===== src/rtl/rr_arb_lock.sv =====
// rr_arb_lock: registered N-way round-robin arbiter with grant lock; ARB_TIMEOUT_EN adds a hold limit and to_evict.
// Latency 1 cycle req->gnt; no backpressure, a grant is held until done, withdrawal, en low or (optional) timeout.
module rr_arb_lock #(
  parameter int NUM_REQ = 8,
  localparam int IDX_W = $clog2(NUM_REQ),
  parameter int MAX_HOLD = 16
) (
  input  logic               clock,
  input  logic               reset_n,
  input  logic [NUM_REQ-1:0] req,
  input  logic               en,
  input  logic               done,
  output logic [NUM_REQ-1:0] gnt,
  output logic               gnt_valid,
  output logic [IDX_W-1:0]   gnt_idx,
`ifdef ARB_TIMEOUT_EN
  output logic               to_evict,
`endif
  output logic               req_up
);

  if (NUM_REQ < 2 || MAX_HOLD < 1) begin : g_bad_param
    $error("rr_arb_lock: NUM_REQ must be >= 2 and MAX_HOLD >= 1");
  end

  typedef enum logic {IDLE, BUSY} state_t;

  state_t             state;
  logic [IDX_W-1:0]   ptr;
  logic               win_vld;
  logic [IDX_W-1:0]   win_idx;
  logic [IDX_W-1:0]   win_prev;
  logic [NUM_REQ-1:0] win_oh;
  logic               rel_cause;
  logic               rel_to;
  logic               rel;
  logic               grant_now;
  logic               drop_now;

  assign req_up = en & (|req);

  // Downward search with wrap starting at ptr; first set request wins.
  always_comb begin
    logic [IDX_W-1:0] cand;
    win_vld = 1'b0;
    win_idx = '0;
    cand    = ptr;
    for (int k = 0; k < NUM_REQ; k++) begin
      if (!win_vld && req[cand]) begin
        win_vld = 1'b1;
        win_idx = cand;
      end
      cand = (cand == '0) ? IDX_W'(NUM_REQ - 1) : cand - 1'b1;
    end
  end

  assign win_prev = (win_idx == '0) ? IDX_W'(NUM_REQ - 1) : win_idx - 1'b1;
  assign win_oh   = {{(NUM_REQ-1){1'b0}}, 1'b1} << win_idx;

`ifdef ARB_TIMEOUT_EN
  localparam int HC_W = $clog2(MAX_HOLD + 1);
  logic [HC_W-1:0] hold_cnt;

  // Timeout only counts as the cause when nothing else is releasing the grant.
  assign rel_to = (state == BUSY) && !rel_cause && (hold_cnt == HC_W'(MAX_HOLD - 1));
`else
  assign rel_to = 1'b0;
`endif

  always_comb begin
    rel_cause = done | ~req[gnt_idx] | ~en;
    rel       = (state == BUSY) && (rel_cause || rel_to);
    grant_now = en && win_vld && ((state == IDLE) || rel);
    drop_now  = rel && !grant_now;
  end

  always_ff @(posedge clock or negedge reset_n) begin
    if (!reset_n) begin
      state     <= IDLE;
      gnt       <= '0;
      gnt_valid <= 1'b0;
      gnt_idx   <= '0;
      ptr       <= IDX_W'(NUM_REQ - 1);
`ifdef ARB_TIMEOUT_EN
      hold_cnt  <= '0;
      to_evict  <= 1'b0;
`endif
    end else begin
`ifdef ARB_TIMEOUT_EN
      to_evict <= rel_to;
`endif
      if (grant_now) begin
        state     <= BUSY;
        gnt       <= win_oh;
        gnt_valid <= 1'b1;
        gnt_idx   <= win_idx;
        ptr       <= win_prev;
`ifdef ARB_TIMEOUT_EN
        hold_cnt  <= '0;
`endif
      end else if (drop_now) begin
        state     <= IDLE;
        gnt       <= '0;
        gnt_valid <= 1'b0;
        gnt_idx   <= '0;
      end
`ifdef ARB_TIMEOUT_EN
      else if (state == BUSY) begin
        hold_cnt <= hold_cnt + 1'b1;
      end
`endif
    end
  end

endmodule


===== config.mk =====
export PLATFORM = asap7
export DESIGN_NAME = rr_arb_lock
export DESIGN_NICKNAME = d
export VERILOG_FILES = /design/src/rtl/rr_arb_lock.sv
export SDC_FILE = /design/constraint.sdc
export NUM_CORES = 1
export LEC_CHECK = 0
export BUFFER_PORTS_ARGS = -buffer_cell BUFx2_ASAP7_75t_R
export CORE_MARGIN = 2.5
export CORE_UTILIZATION = 59
export CORNER = WC
export DETAILED_ROUTE_END_ITERATION = 8
export PLACE_DENSITY = 0.81
export SKIP_CTS_REPAIR_TIMING = 1
export SYNTH_ARGS = -nofsm -noshare
export SYNTH_HDL_FRONTEND = slang
export SYNTH_SLANG_ARGS = --single-unit

===== constraint.sdc =====
# times in ps, capacitances in fF
create_clock -name clock -period 700 [get_ports clock]
set_input_delay 175 -clock clock [delete_from_list [all_inputs] [get_ports clock]]
set_output_delay 175 -clock clock [all_outputs]
set_load 1 [all_outputs]

==> results.ini <==
[run_status]
status=finished, violations left
violations=setup timing

[yosys]
synth_most_common_cell=INVx1
synth_warnings=1
yosysTopAreaCell=DFFASRHQNx1
syn_inst=217
netlist_top_cells_area=DFFASRHQNx1, OA211x2, NAND2x1
ys_types=39
post-synth-top-area-fraction_pct=21.2
synthTopCellsByCount=INVx1, NAND2x1, AND2x2
synth_compound_area_share_pct=33.9
synth_ff_type=DFFASRHQNx1
yosys.area_share.simple_pct=30.1
synth_seq_cells=15
yosys.area_share.adder_pct=0
synth_xor_area_share_pct=3.64
syn_area_per_cell_um2=0.124
synth_comb_area_leader=compound AO/OA/AOI/OAI gates
synth-async-reset-ratio_pct=100
netlist_area_um2=26.8
synth_seq_area_share_pct=21.2

[detailed_routing]
drc_errors=0
drt_wl_total_um=630
drtIter0Drc=55
ant_nets=0
routed_via_density=7.30
wl_per_cell_um=1.97
num_vias=2328
drt_pass1_iterations=4

[flow_run]
cap_violations=0

[floorplanning]
coreArea_um2=43.4
ios=25
die_w_um=11.7
dieArea_um2=138
rows=24
start_util_pct=61.8
fp.dieH_um=11.7

[placed_design]
placement.io_buffers=24
hpwl_um=496
gp_congestion=0.531
place_ws_ps=10.9

[worst_setup_path]
cpMaxStageDelayCell=DFFASRHQNx1
critPathMaxStageDelay_ps=120
r2r_cells=12
endpoint_kind=output pin
crit_buf_inv=3
critPathKind=reg -> out
critical_path_depth=9
worst_setup_path_start_kind=flop
path_delay_family=simple AND/OR/NAND/NOR gates
arrival_ps=553
worstPathCellList=BUFx10 -> OR2x6 -> XNOR2x2 -> OR3x1 -> AND4x1 -> AND3x2 -> AO21x2 -> INVx3 -> BUFx6f
critPathRequiredTime_ps=525
critPathMaxFanout=7

[sta]
clock_skew_ps=4.75
relSlewSlack_pct=65.7
min_period_over_period_pct=104
timing.hold.ws_ps=99.0
hold_viol_final=0
fin_ws_ps=-28.0
final-setup-viol-count=1
report.final.slew_viol_count=0
rsz0062_at_grt=yes
period_needed_ps=728
max_slew.worst_pin.slew_ps=110
maxClockFrequency_mhz=1370

[global_routing]
grt_max_degree=29
grtUsageTotal_pct=5.04
grt_pass1_vias=1942
use_m3_pct=10.8
grt_util_m4_pct=1.60
grt.busiest_layer=M3
grt_first_pass_wirelength_um=923
grt_overflow=0
use_m2_pct=10.7

[clock_tree]
cts_num_sinks=15
clockBufferDepth=2
cts_root_buffer=BUFx2
tritoncts=done
worstSkewPairLatency_ps=62
clkTransAtPathRegs_ps=40
numCtsBuffers=3
cts_max_level=1

[layout]
layout-drive-gt1-share_pct=43.9
final_util_pct=73.2
area_delta_synth_final_pct=18.4
diodes=0
nets=284

[min_path]
min_path_type=reg -> reg
hold_depth=2

[registers in the layout (all words and copies together), names as in the netlist]
name	flops
ptr	3
gnt	8
state	1
gnt_idx	3
[tightest hold or removal path, cell delays in order (launching register included)]
cell	delay (ps)
DFFASRHQNx1	82
INVx1	15
AO32x1	30
[per-stage QoR]
step                TNS [ps]  instances  instance area, µm²
floorplan                  0        231                27.4
global placement           0        299                29.9
detailed placement         0        299                29.9
CTS                    -31.7        303                30.2
global route           -39.7        319                31.8
finish                 -28.0        319                31.8
[cell type report]
cell class,count,area (µm²)
repair buffers,53,4.21
multi-input cells,158,18.3
tie cells,15,0.656
fillers,239,11.6
flip-flops and latches,15,5.69
well taps,48,1.40
clock buffers,4,0.292
inverters,26,1.21
[worst paths after layout]
path,from,end,slack [ps]
setup / recovery,ptr[1]$_DFFE_PN1P_,req_up,-28
hold / removal,gnt[4]$_DFFE_PN0P_,gnt[4]$_DFFE_PN0P_,99
max in group asynchronous,reset_n,ptr[0]$_DFFE_PN1P_,519
min in group asynchronous,reset_n,gnt[4]$_DFFE_PN0P_,116
hold reg to reg,gnt[4]$_DFFE_PN0P_,gnt[4]$_DFFE_PN0P_,99
setup reg to reg,ptr[1]$_DFFE_PN1P_,ptr[1]$_DFFE_PN1P_,23
[routing by layer]
layer | part of all wire, % | up-vias | wire, µm
M7 | 0 | - | 0
M6 | 0 | 0 | 0
M5 | 3.2 | 0 | 20
M4 | 15 | 18 | 95
M3 | 50 | 192 | 312
M2 | 32 | 1235 | 202
M1 | - | 883 | -
[cells in the final DEF, fill, tap and decap left out, types with 2 or more instances in the layout]
cell type | synthesis | final
OA21x2 | 7 | 7
OR4x1 | 6 | 6
XNOR2x2 | 4 | 4
NOR2x1 | 5 | 5
TIEHIx1 | 1 | 15
AO32x1 | 10 | 10
OAI21x1 | 5 | 5
BUFx6f | 1 | 2
AO21x1 | 8 | 8
AND3x2 | 1 | 2
INVx3 | 1 | 2
AOI22x1 | 5 | 5
AND3x1 | 4 | 3
AO221x1 | 4 | 4
OA211x2 | 14 | 14
AOI21x1 | 2 | 2
AND4x1 | 8 | 8
BUFx4 | 0 | 2
NAND2x1 | 17 | 16
OR3x1 | 11 | 11
AO211x2 | 6 | 6
DFFASRHQNx1 | 15 | 15
AOI221x1 | 2 | 2
OR2x2 | 6 | 5
INVx1 | 23 | 23
AOI211x1 | 4 | 4
AND2x2 | 16 | 16
BUFx2 | 12 | 51
NOR3x1 | 6 | 6
[cell families after synthesis]
family / Yosys count
flops: 15
compound gates: 69
other cells: 1
xor+xnor: 6
simple gates: 83
buf+inv: 43
Power is not shown: default switching activity piles up to over one toggle a cycle in this logic, so the estimate is an artifact.
